## src/rtl/wb_word_adapter.sv

```systemverilog
// 32-bit Wishbone classic slave to 8-bit Wishbone classic master: each word access becomes byte accesses on lanes 0..3.
// Optional feature: define WB_WORD_ADAPTER_SEL_EN to skip byte lanes whose sel bit is clear.
module wb_word_adapter #(
  parameter int ADR_WIDTH = 24
) (
  input  logic                 clk_i,
  input  logic                 rst_ni,
  input  logic                 wbs_cyc_i,
  input  logic                 wbs_stb_i,
  input  logic                 wbs_we_i,
  input  logic [ADR_WIDTH-1:0] wbs_adr_i,
  input  logic [31:0]          wbs_dat_i,
  input  logic [3:0]           wbs_sel_i,
  output logic                 wbs_ack_o,
  output logic                 wbs_err_o,
  output logic [31:0]          wbs_dat_o,
  output logic                 wbm_cyc_o,
  output logic                 wbm_stb_o,
  output logic                 wbm_we_o,
  output logic [ADR_WIDTH-1:0] wbm_adr_o,
  output logic [7:0]           wbm_dat_o,
  input  logic                 wbm_ack_i,
  input  logic                 wbm_err_i,
  input  logic [7:0]           wbm_dat_i
);

  typedef enum logic [1:0] {IDLE, REQ, GAP, DONE} state_t;

  state_t               state;
  logic [ADR_WIDTH-1:0] adr_q;
  logic [ADR_WIDTH-1:0] adr_word;
  logic                 we_q;
  logic [31:0]          dat_q;
  logic [31:0]          rd_buf;
  logic [31:0]          rd_merged;
  logic [3:0]           mask_q;
  logic [3:0]           lane_mask;
  logic [1:0]           k;
  logic [2:0]           first_sel;
  logic [2:0]           next_sel;

  // Lowest enabled lane at or above 'from'; 3'd4 means none is left.
  function automatic logic [2:0] first_lane(input logic [3:0] m, input logic [2:0] from);
    logic [2:0] r;
    r = 3'd4;
    for (int i = 3; i >= 0; i--)
      if (m[i] && (3'(i) >= from)) r = 3'(i);
    return r;
  endfunction

  always_comb begin
`ifdef WB_WORD_ADAPTER_SEL_EN
    lane_mask = wbs_sel_i;
`else
    lane_mask = wbs_sel_i | 4'hF;
`endif
    adr_word  = wbs_adr_i & ~ADR_WIDTH'(3);
    first_sel = first_lane(lane_mask, 3'd0);
    next_sel  = first_lane(mask_q, {1'b0, k} + 3'd1);
    rd_merged = rd_buf;
    rd_merged[{k, 3'b000} +: 8] = wbm_dat_i;
  end

  assign wbm_cyc_o = wbm_stb_o;

  always_ff @(posedge clk_i or negedge rst_ni) begin
    if (!rst_ni) begin
      state     <= IDLE;
      adr_q     <= '0;
      we_q      <= 1'b0;
      dat_q     <= '0;
      mask_q    <= '0;
      rd_buf    <= '0;
      k         <= 2'd0;
      wbm_stb_o <= 1'b0;
      wbm_we_o  <= 1'b0;
      wbm_adr_o <= '0;
      wbm_dat_o <= '0;
      wbs_ack_o <= 1'b0;
      wbs_err_o <= 1'b0;
      wbs_dat_o <= '0;
    end else begin
      wbs_ack_o <= 1'b0;
      wbs_err_o <= 1'b0;
      case (state)
        IDLE: begin
          if (wbs_cyc_i && wbs_stb_i && !wbs_ack_o && !wbs_err_o) begin
            adr_q  <= adr_word;
            we_q   <= wbs_we_i;
            dat_q  <= wbs_dat_i;
            mask_q <= lane_mask;
            rd_buf <= '0;
            k      <= 2'd0;
            if (first_sel[2]) begin
              state <= DONE;
            end else begin
              k         <= first_sel[1:0];
              state     <= REQ;
              wbm_stb_o <= 1'b1;
              wbm_we_o  <= wbs_we_i;
              wbm_adr_o <= adr_word | ADR_WIDTH'(first_sel[1:0]);
              wbm_dat_o <= wbs_dat_i[{first_sel[1:0], 3'b000} +: 8];
            end
          end
        end
        REQ: begin
          // Upstream abort wins over any downstream response in the same cycle.
          if (!wbs_cyc_i) begin
            wbm_stb_o <= 1'b0;
            state     <= IDLE;
          end else if (wbm_err_i) begin
            wbm_stb_o <= 1'b0;
            wbs_err_o <= 1'b1;
            state     <= IDLE;
          end else if (wbm_ack_i) begin
            wbm_stb_o <= 1'b0;
            if (!we_q) rd_buf <= rd_merged;
            if (next_sel[2]) begin
              state     <= DONE;
              wbs_ack_o <= 1'b1;
              if (!we_q) wbs_dat_o <= rd_merged;
            end else begin
              k     <= next_sel[1:0];
              state <= GAP;
            end
          end
        end
        GAP: begin
          if (!wbs_cyc_i) begin
            state <= IDLE;
          end else begin
            state     <= REQ;
            wbm_stb_o <= 1'b1;
            wbm_adr_o <= adr_q | ADR_WIDTH'(k);
            wbm_dat_o <= dat_q[{k, 3'b000} +: 8];
          end
        end
        DONE: begin
          // Entered with ack already set after a transfer; with no lanes selected, spend one cycle before acking.
          if (!wbs_cyc_i || wbs_ack_o) begin
            state <= IDLE;
          end else begin
            wbs_ack_o <= 1'b1;
            if (!we_q) wbs_dat_o <= rd_buf;
          end
        end
        default: state <= IDLE;
      endcase
    end
  end

endmodule

```

## config.mk

```make
export PLATFORM = asap7
export DESIGN_NAME = wb_word_adapter
export DESIGN_NICKNAME = d
export VERILOG_FILES = /design/src/rtl/wb_word_adapter.sv
export SDC_FILE = /design/constraint.sdc
export NUM_CORES = 1
export LEC_CHECK = 0
export BUFFER_PORTS_ARGS = -buffer_cell BUFx2_ASAP7_75t_R
export CAP_MARGIN = 20
export CORE_MARGIN = 1
export CORE_UTILIZATION = 59
export CORNER = TC
export CTS_CLUSTER_SIZE = 24
export DETAILED_ROUTE_END_ITERATION = 10
export HOLD_SLACK_MARGIN = 5.0
export PLACE_DENSITY = 0.83
export SYNTH_ARGS = -nofsm -noshare
export SYNTH_HDL_FRONTEND = slang
export SYNTH_SLANG_ARGS = --single-unit
```

## constraint.sdc

```tcl
# times in ps, capacitances in fF
create_clock -name clk_i -period 330 [get_ports clk_i]
set_clock_uncertainty 5 [all_clocks]
set_input_delay 33 -clock clk_i [delete_from_list [all_inputs] [get_ports clk_i]]
set_output_delay 33 -clock clk_i [all_outputs]
set_load 2 [all_outputs]
```

* Yosys cells after proc, flatten, opt, wreduce, memory -nomap -nowiden
Index checks and enable logic that the tools add are counted.
** Storage, ports and cells
- Output and inout bits :: 69
- Register bits after elaboration :: 159
** Operators by class
- Shift-type cells :: 3
- Add/subtract/negate cells :: 2
- Reductions and logical operators :: 23
- Equal/unequal tests :: 15
- Mux-type cells :: 53
- Order comparisons :: 4
- Bitwise operators :: 1
** Operators with widths (number)
- two-way mux 32 bit :: 11
- case mux 32 bit (2 select lines) :: 2
- two-way mux 24 bit :: 2
- case mux 24 bit (2 select lines) :: 1
- bitwise mux 32 bit :: 1
- variable shift 8 x 7 -> 32 bit, first input constant :: 1
- variable part select 32 x 6 -> 8 bit :: 1
- variable part select 8 x 7 -> 32 bit :: 1
- bitwise OR 24 x 2 -> 24 bit :: 1
- inequality test 2 bit, second input constant :: 11
- two-way mux 2 bit :: 10
- two-way mux 8 bit :: 2
- case mux 8 bit (2 select lines) :: 1
- two-way mux 1 bit :: 15
- two-way mux 3 bit :: 4
- AND reduction 6 bit :: 2
- case mux 2 bit (4 select lines) :: 1
- AND reduction 8 bit :: 1
- logical AND 1 bit :: 7
- negator 5 -> 7 bit :: 1
- >= comparator 1 x 3 -> 1 bit, first input constant :: 2
- >= comparator 2 x 3 -> 1 bit, first input constant :: 2
- AND reduction 3 bit :: 2
- nonzero test 2 bit :: 3
- 13 further kinds :: 16

* Longest topological paths before layout
Gate-level depths: netlist (run 1).
- Depth in word-level cells :: 12
- Gate-level depth with buffers :: 7

* Worst setup path after synthesis (run 1)
No wires, ideal clock.
- Path kind :: register to register
- From :: register state[1]
- To :: register wbs_dat_o[18]
- Period minus slack after synthesis :: 261.4 ps
- Path slack :: 68.6 ps
- Stages on the path, launching flop included :: 6
- Data required time :: 306.2 ps
- Data arrival time :: 237.6 ps
- Cell sequence :: DFFASRHQNx1 -> INVx2 -> AND5x2 -> BUFx3 -> AO211x2 -> OA21x2
** On the way
- Word-level cells in the longest chain between the ends :: 3
- Elaborated cells on any way between the ends :: 12
- Classes of those cells :: eq/ne: 9; mux: 1; reduce/logical: 2
** RTL lines
- start: declaration :: line 29 : state_t state;
- start signal: assignment :: line 68 : state <= IDLE;
- start signal: assignment :: line 95 : state <= DONE;
- start signal: assignment :: line 98 : state <= REQ;
- == test 2 bit or == test 2 x 1 -> 1 bit (tied branches) :: line 85 : case (state)
- inequality test 2 bit (no line) or nonzero test 2 bit (tied branches)
- AND reduction 8 bit (no line)
- end signal: assignment :: line 121 : if (!we_q) wbs_dat_o <= rd_merged;
- end signal: assignment :: line 144 : if (!we_q) wbs_dat_o <= rd_buf;
- end: declaration :: line 16 : output logic [31:0] wbs_dat_o,
Several ways; a longest one is shown, not always the timed one.
A chain may end at the register's enable or synchronous reset.

* Final worst setup path (run 1)
- From :: register state[1]
- To :: register rd_buf[26]
** On the way
- Word-level cells in the longest chain between the ends :: 3
- Elaborated cells on any way between the ends :: 10
- Classes of those cells :: eq/ne: 6; mux: 1; reduce/logical: 3
** RTL lines
- == test 2 x 1 -> 1 bit or zero test 2 bit (tied branches) :: line 85
- inequality test 2 bit (no line) or nonzero test 2 bit (tied branches)
- AND reduction 6 bit (no line)
- end signal: assignment :: line 117 : if (!we_q) rd_buf <= rd_merged;
- end: declaration :: line 34 : logic [31:0] rd_buf;
Several ways; a longest one is shown, not always the timed one.

==> impl_metrics.py, run 1 <==
metrics = {
    "finish": {
        "final_common_cell": "BUFx2",
        "final_nets": 1443,
        "drive_above_1_share": 0.413,
        "multiInputGateArea_um2": 58.5,
        "fin_util": 0.757,
        "instances_no_fill": 1490,
        "layout_common_cells": "BUFx2 (321), DFFASRHQNx1 (159), TIEHIx1 (159)",
        "areaGrowthSynthToFinish_pct": 27.0,
        "fillers": 960,
        "n_antenna_cell": 0,
        "register_area_um2": 60.3,
    },
    "global_route": {
        "grt_pass1_wl_um": 4830,
        "grt_pass1_vias": 9815,
        "grt_max_degree": 61,
        "track_usage": 0.128,
        "grt_remaining_overflow": 0,
    },
    "logic_synthesis": {
        "synth.area.top_cells": "DFFASRHQNx1 (46%), AO21x1 (7.3%), AO211x2 (5.8%), OA211x2 (5.7%), AOI21x1 (5.0%)",
        "synth_async_sr_flop_share": 1.00,
        "syn_area_um2": 132,
        "synth_cell_type_count": 31,
        "yosys.area.top_type_share": 0.457,
        "synth.largest_area_cell": "DFFASRHQNx1",
        "ys.flop_type": "DFFASRHQNx1",
        "syn_area_per_cell_um2": 0.144,
        "synth_warnings": 1,
        "yosysSeqAreaShare": 0.457,
        "synth_seq_cells": 159,
        "netlist_instances": 915,
    },
    "setup_path": {
        "worstPathMaxFanout": 32,
        "cp.arrival_ps": 377,
        "crit_type": "reg -> reg",
        "critPathLaunchType": "flop",
        "cp-end-kind": "flop",
        "crit_required_ps": 389,
        "reg2reg_slack_ps": 12,
    },
    "sta": {
        "max_slew.worst_pin.slew_ps": 207,
        "period_needed_ps": 318,
        "drv_slew": 0,
        "finalCritPeriodShare": 0.963,
        "fmax_ghz": 3.15,
        "relSlewSlack": 0.354,
        "setup_viol": 0,
        "fin_hold_ws_ps": 9.60,
        "setup-tns-final_ps": 0,
        "hold_viol": 0,
        "grt_setup_unrepaired": "no",
    },
    "detailed_routing": {
        "vias": 10482,
        "first_pass_iters": 6,
        "via_per_inst": 7.03,
        "routed_wl_um": 3000,
        "dr.first_iter.drc_count": 277,
        "wl_per_cell_um": 2.02,
        "final_antenna_net_count": 0,
        "drcViolationCount": 0,
    },
    "floorplanning": {
        "initial_utilization": 0.596,
        "core_area_um2": 221,
        "die_area_um2": 287,
        "fp.dieW_um": 17.0,
        "die_h_um": 17.0,
        "ios": 144,
        "num_rows": 55,
    },
    "power": {
        "leakagePower_nw": 122,
        "ir_worst_vdd_mv": 6.40,
        "power_density_mw_per_mm2": 17700,
    },
    "placed_design": {
        "hpwl_um": 1870,
        "dpl.cell_count": 1274,
        "gp_congestion": 0.583,
        "port_buffers": 137,
    },
    "cts": {
        "postCtsSetupRepairBufs": 0,
        "clk_pin_slew_ps": 16,
        "cts.path.max_buffers": 2,
        "root_buffer": "BUFx4",
        "worstSkewPairLatency_ps": 85,
        "h-tree-depth": 4,
        "clock-sinks": 159,
        "cts_tree": "done",
        "cts_inserted_buffers": 17,
    },
    "run_status": {
        "status": "finished, final reports clean",
    },
    "min_path": {
        "min_path_type": "in -> reg",
    },
    "job": {
        "drv_cap": 0,
    },
}
worst paths after layout:
check,startpoint,endpoint,depth (start not counted)
worst max-delay path,state[1]$_DFFE_PN0P_,rd_buf[26]$_DFFE_PN0P_,5
worst min-delay path,wbs_cyc_i,wbs_ack_o$_DFF_PN0_,3
worst max register to register,state[1]$_DFFE_PN0P_,rd_buf[26]$_DFFE_PN0P_,5
worst min register to register,wbm_cyc_o$_DFFE_PN0P_,wbm_cyc_o$_DFFE_PN0P_,1
max in group asynchronous,rst_ni,wbs_dat_o[13]$_DFFE_PN0P_,5
min in group asynchronous,rst_ni,wbm_adr_o[2]$_DFFE_PN0P_,5
layout make-up:
cell class                      instances  share of cell area
Clock buffer                           23              0.0272
Inverter                              138              0.0363
Clock inverter                          8             0.00713
Multi-Input combinational cell        542               0.349
Timing Repair Buffer                  351               0.160
Tie cell                              159              0.0415
Sequential cell                       159               0.360
Tap cell                              110              0.0191
layer usage:
metal,track usage,wire length [um]
M4,0.0327,388
M6,0,0
M2,0.286,945
M3,0.274,1570
M5,0.0343,99
M7,0,0
timing repair:
action                     CTS  global route
gates resized for setup      0             1
setup endpoints to repair    0             4
hold endpoints to repair   139             8
hold buffers               184             1
flip-flops by register name (all words and copies together) (netlist names):
name	cells
dat_q	32
rd_buf	32
wbs_dat_o	32
wbm_adr_o	24
adr_q	22
wbm_dat_o	8
k	2
state	2
mask_q	1
wbm_cyc_o	1
wbs_ack_o	1
wbs_err_o	1
we_q	1
where the power goes:
part           switching [mW]  internal (mW)  leakage, nW  total [mW]
Combinational           0.722          0.704         87.6        1.43
Clock                   0.230          0.298         7.75       0.528
Sequential              0.171          0.847         26.3        1.02
Total                    1.12           1.85          122        2.97
per-stage QoR:
step	power [mW]	cell area (um^2)	setup slack (ps)
floorplan	2.09	139	68.6
global placement	2.28	148	23.0
detailed placement	2.30	148	18.2
CTS	2.95	167	13.8
global route	3.06	168	9.78
finish	2.97	168	12.1
logic make-up after synthesis:
logic type,share of synthesized area
AO/OA/AOI/OAI,0.309
buffers and inverters,0.0996
AND/OR/NAND/NOR,0.134
flip-flops,0.457
other,0.000332
worst max-delay path, stage by stage, from the launching register on:
cell         delay, ps
DFFASRHQNx1         85
BUFx3               43
OA211x2             56
BUFx6f              35
AOI21x1             22
AO21x2              21
synthesized netlist by cell type, types with 22 or more instances:
cell type / number
AOI21x1: 57
AO21x2: 31
AO21x1: 110
INVx1: 135
NOR2x1: 73
DFFASRHQNx1: 159
AND3x1: 22
NAND2x1: 30
OA211x2: 65
AO211x2: 33
OR3x1: 26
BUFx2: 42
OA21x2: 43
Note: power is estimated with default switching activity, not from simulation.
==> run 2: changes to the inputs <==
--- a/config.mk
+++ b/config.mk
@@ -8,12 +8,12 @@
 export BUFFER_PORTS_ARGS = -buffer_cell BUFx2_ASAP7_75t_R
 export CAP_MARGIN = 20
 export CORE_MARGIN = 1
-export CORE_UTILIZATION = 59
+export CORE_UTILIZATION = 45
 export CORNER = TC
 export CTS_CLUSTER_SIZE = 24
 export DETAILED_ROUTE_END_ITERATION = 10
 export HOLD_SLACK_MARGIN = 5.0
-export PLACE_DENSITY = 0.83
+export PLACE_DENSITY = 0.67
 export SYNTH_ARGS = -nofsm -noshare
 export SYNTH_HDL_FRONTEND = slang
 export SYNTH_SLANG_ARGS = --single-unit
==> impl_metrics.py, run 2 (synthesis results as in run 1) <==
metrics = {
    "run_status": {
        "status": "finished, final reports clean",
    },
    "detailed_routing": {
        "first_pass_iters": 3,
        "final_antenna_net_count": 0,
        "wl_m4_um": 278,
        "dr.first_iter.drc_count": 273,
        "m3_length_um": 1460,
        "wl_per_cell_um": 1.96,
        "drcViolationCount": 0,
        "via_per_inst": 6.78,
        "vias": 10219,
        "routed_wl_um": 2960,
        "highest_layer": "M5",
        "wl_m2_um": 1150,
    },
    "setup_path": {
        "endpoint": "wbs_dat_o[29]$_DFFE_PN0P_",
        "critPathLaunchType": "flop",
        "r2r_cells": 5,
        "crit_type": "reg -> reg",
        "worstPathMaxFanout": 22,
        "r2r_end": "wbs_dat_o[29]$_DFFE_PN0P_",
        "cp-end-kind": "flop",
        "reg2reg_slack_ps": 13,
        "startpoint": "state[1]$_DFFE_PN0P_",
        "reg2reg_from": "state[1]$_DFFE_PN0P_",
        "crit_required_ps": 390,
        "cp.arrival_ps": 378,
    },
    "finish": {
        "reg_top3": "dat_q (32), rd_buf (32), wbs_dat_o (32)",
        "fin_util": 0.576,
        "drive_above_1_share": 0.413,
        "fillers": 1523,
        "layout_common_cells": "BUFx2 (324), DFFASRHQNx1 (159), TIEHIx1 (159)",
        "register_area_um2": 60.3,
        "final_nets": 1446,
        "multiInputGateArea_um2": 58.5,
        "n_antenna_cell": 0,
        "areaGrowthSynthToFinish_pct": 26.7,
        "final_common_cell": "BUFx2",
    },
    "min_path": {
        "min_path_type": "in -> reg",
        "hp-start": "wbs_dat_i[19]",
    },
    "global_route": {
        "grt_remaining_overflow": 0,
        "grt_max_degree": 76,
        "grt_pass1_wl_um": 4770,
        "track_usage": 0.0999,
        "grt_pass1_vias": 9614,
    },
    "cts": {
        "clk_pin_slew_ps": 20,
        "cts_tree": "done",
        "root_buffer": "BUFx4",
        "cts_inserted_buffers": 17,
        "cts.path.max_buffers": 2,
        "ctsResizeCount": 0,
        "clock-sinks": 159,
        "worstSkewPairLatency_ps": 88,
        "h-tree-depth": 4,
    },
    "placed_design": {
        "hpwl_um": 1900,
        "port_buffers": 137,
        "dp_slack_ps": 18.6,
        "gp_congestion": 0.559,
    },
    "sta": {
        "hold_viol": 0,
        "worst_slack_ps": 12.8,
        "finalCritPeriodShare": 0.961,
        "setup-tns-final_ps": 0,
        "grt_setup_unrepaired": "no",
        "max_slew.worst_pin.slew_ps": 174,
        "fin_hold_ws_ps": 10.7,
        "drv_slew": 0,
        "fmax_ghz": 3.15,
        "setup_viol": 0,
        "relSlewSlack": 0.455,
        "period_needed_ps": 317,
    },
    "power": {
        "power_density_mw_per_mm2": 17500,
        "ir_worst_vdd_mv": 7.76,
        "leakagePower_nw": 121,
        "total_power_mw": 2.93,
    },
    "floorplanning": {
        "initial_utilization": 0.454,
        "die_h_um": 19.1,
        "ios": 144,
        "fp.dieW_um": 19.1,
        "core_area_um2": 290,
        "num_rows": 63,
        "die_area_um2": 366,
    },
    "job": {
        "drv_cap": 0,
    },
}
[run 2: cell count changes in the layout (fill, tap and decap cells not counted), sizes merged]
cell     delta
BUF         +3
CKINVDC     -2
INV         +1
[run 2: repair_timing]
| item | CTS | global route |
|---|---|---|
| hold buffers | 184 | 1 |
| setup buffers | 0 | 0 |
| hold endpoints to repair | 154 | 1 |
[run 2: metrics by stage]
stage,instances,instance area (um^2)
global placement,1293,149
finish,1508,167
global route,1508,167
detailed placement,1293,149
CTS,1507,167
floorplan,1073,139
[run 2: cell type report]
type / instances / share of cell area
clock buffers: 23 / 0.0251
clock inverters: 7 / 0.00384
inverters: 138 / 0.0364
multi-input cells: 542 / 0.350
flip-flops and latches: 159 / 0.361
well taps: 126 / 0.0220
tie cells: 159 / 0.0416
repair buffers: 354 / 0.161
[run 2: per-layer routing]
| metal | GRT usage | vias up |
|---|---|---|
| M3 | 0.201 | 577 |
| M7 | 0 | - |
| M2 | 0.237 | 5694 |
| M1 | - | 3869 |
| M4 | 0.0296 | 79 |
| M6 | 0 | 0 |
| M5 | 0.0214 | 0 |
[run 2: how the worst min path moves through the flow]
stage | to | slack [ps] | cells past startpoint
after floorplan | adr_q[10]$_DFFE_PN0P_ | 7 | 0
after global placement | adr_q[3]$_DFFE_PN0P_ | 40 | 1
after detailed placement | wbm_adr_o[3]$_DFFE_PN0P_ | 40 | 1
after CTS | wbs_dat_o[4]$_DFFE_PN0P_ | 5 | 3
after global routing | wbs_err_o$_DFF_PN0_ | 7 | 4
final | dat_q[19]$_DFFE_PN0P_ | 11 | 5
[run 2: power breakdown]
| group | switching [mW] | internal, mW | leakage, nW | total [mW] |
|---|---|---|---|---|
| logic | 0.712 | 0.707 | 87.4 | 1.42 |
| clock network | 0.225 | 0.269 | 6.92 | 0.494 |
| registers | 0.168 | 0.847 | 26.3 | 1.02 |
| total | 1.11 | 1.82 | 121 | 2.93 |
[run 2: critical path: stages, from the launching register on]
cell         delay [ps]
DFFASRHQNx1          77
BUFx6f               36
OR2x2                55
NAND2x1              58
AO21x1               32
OA21x2               22
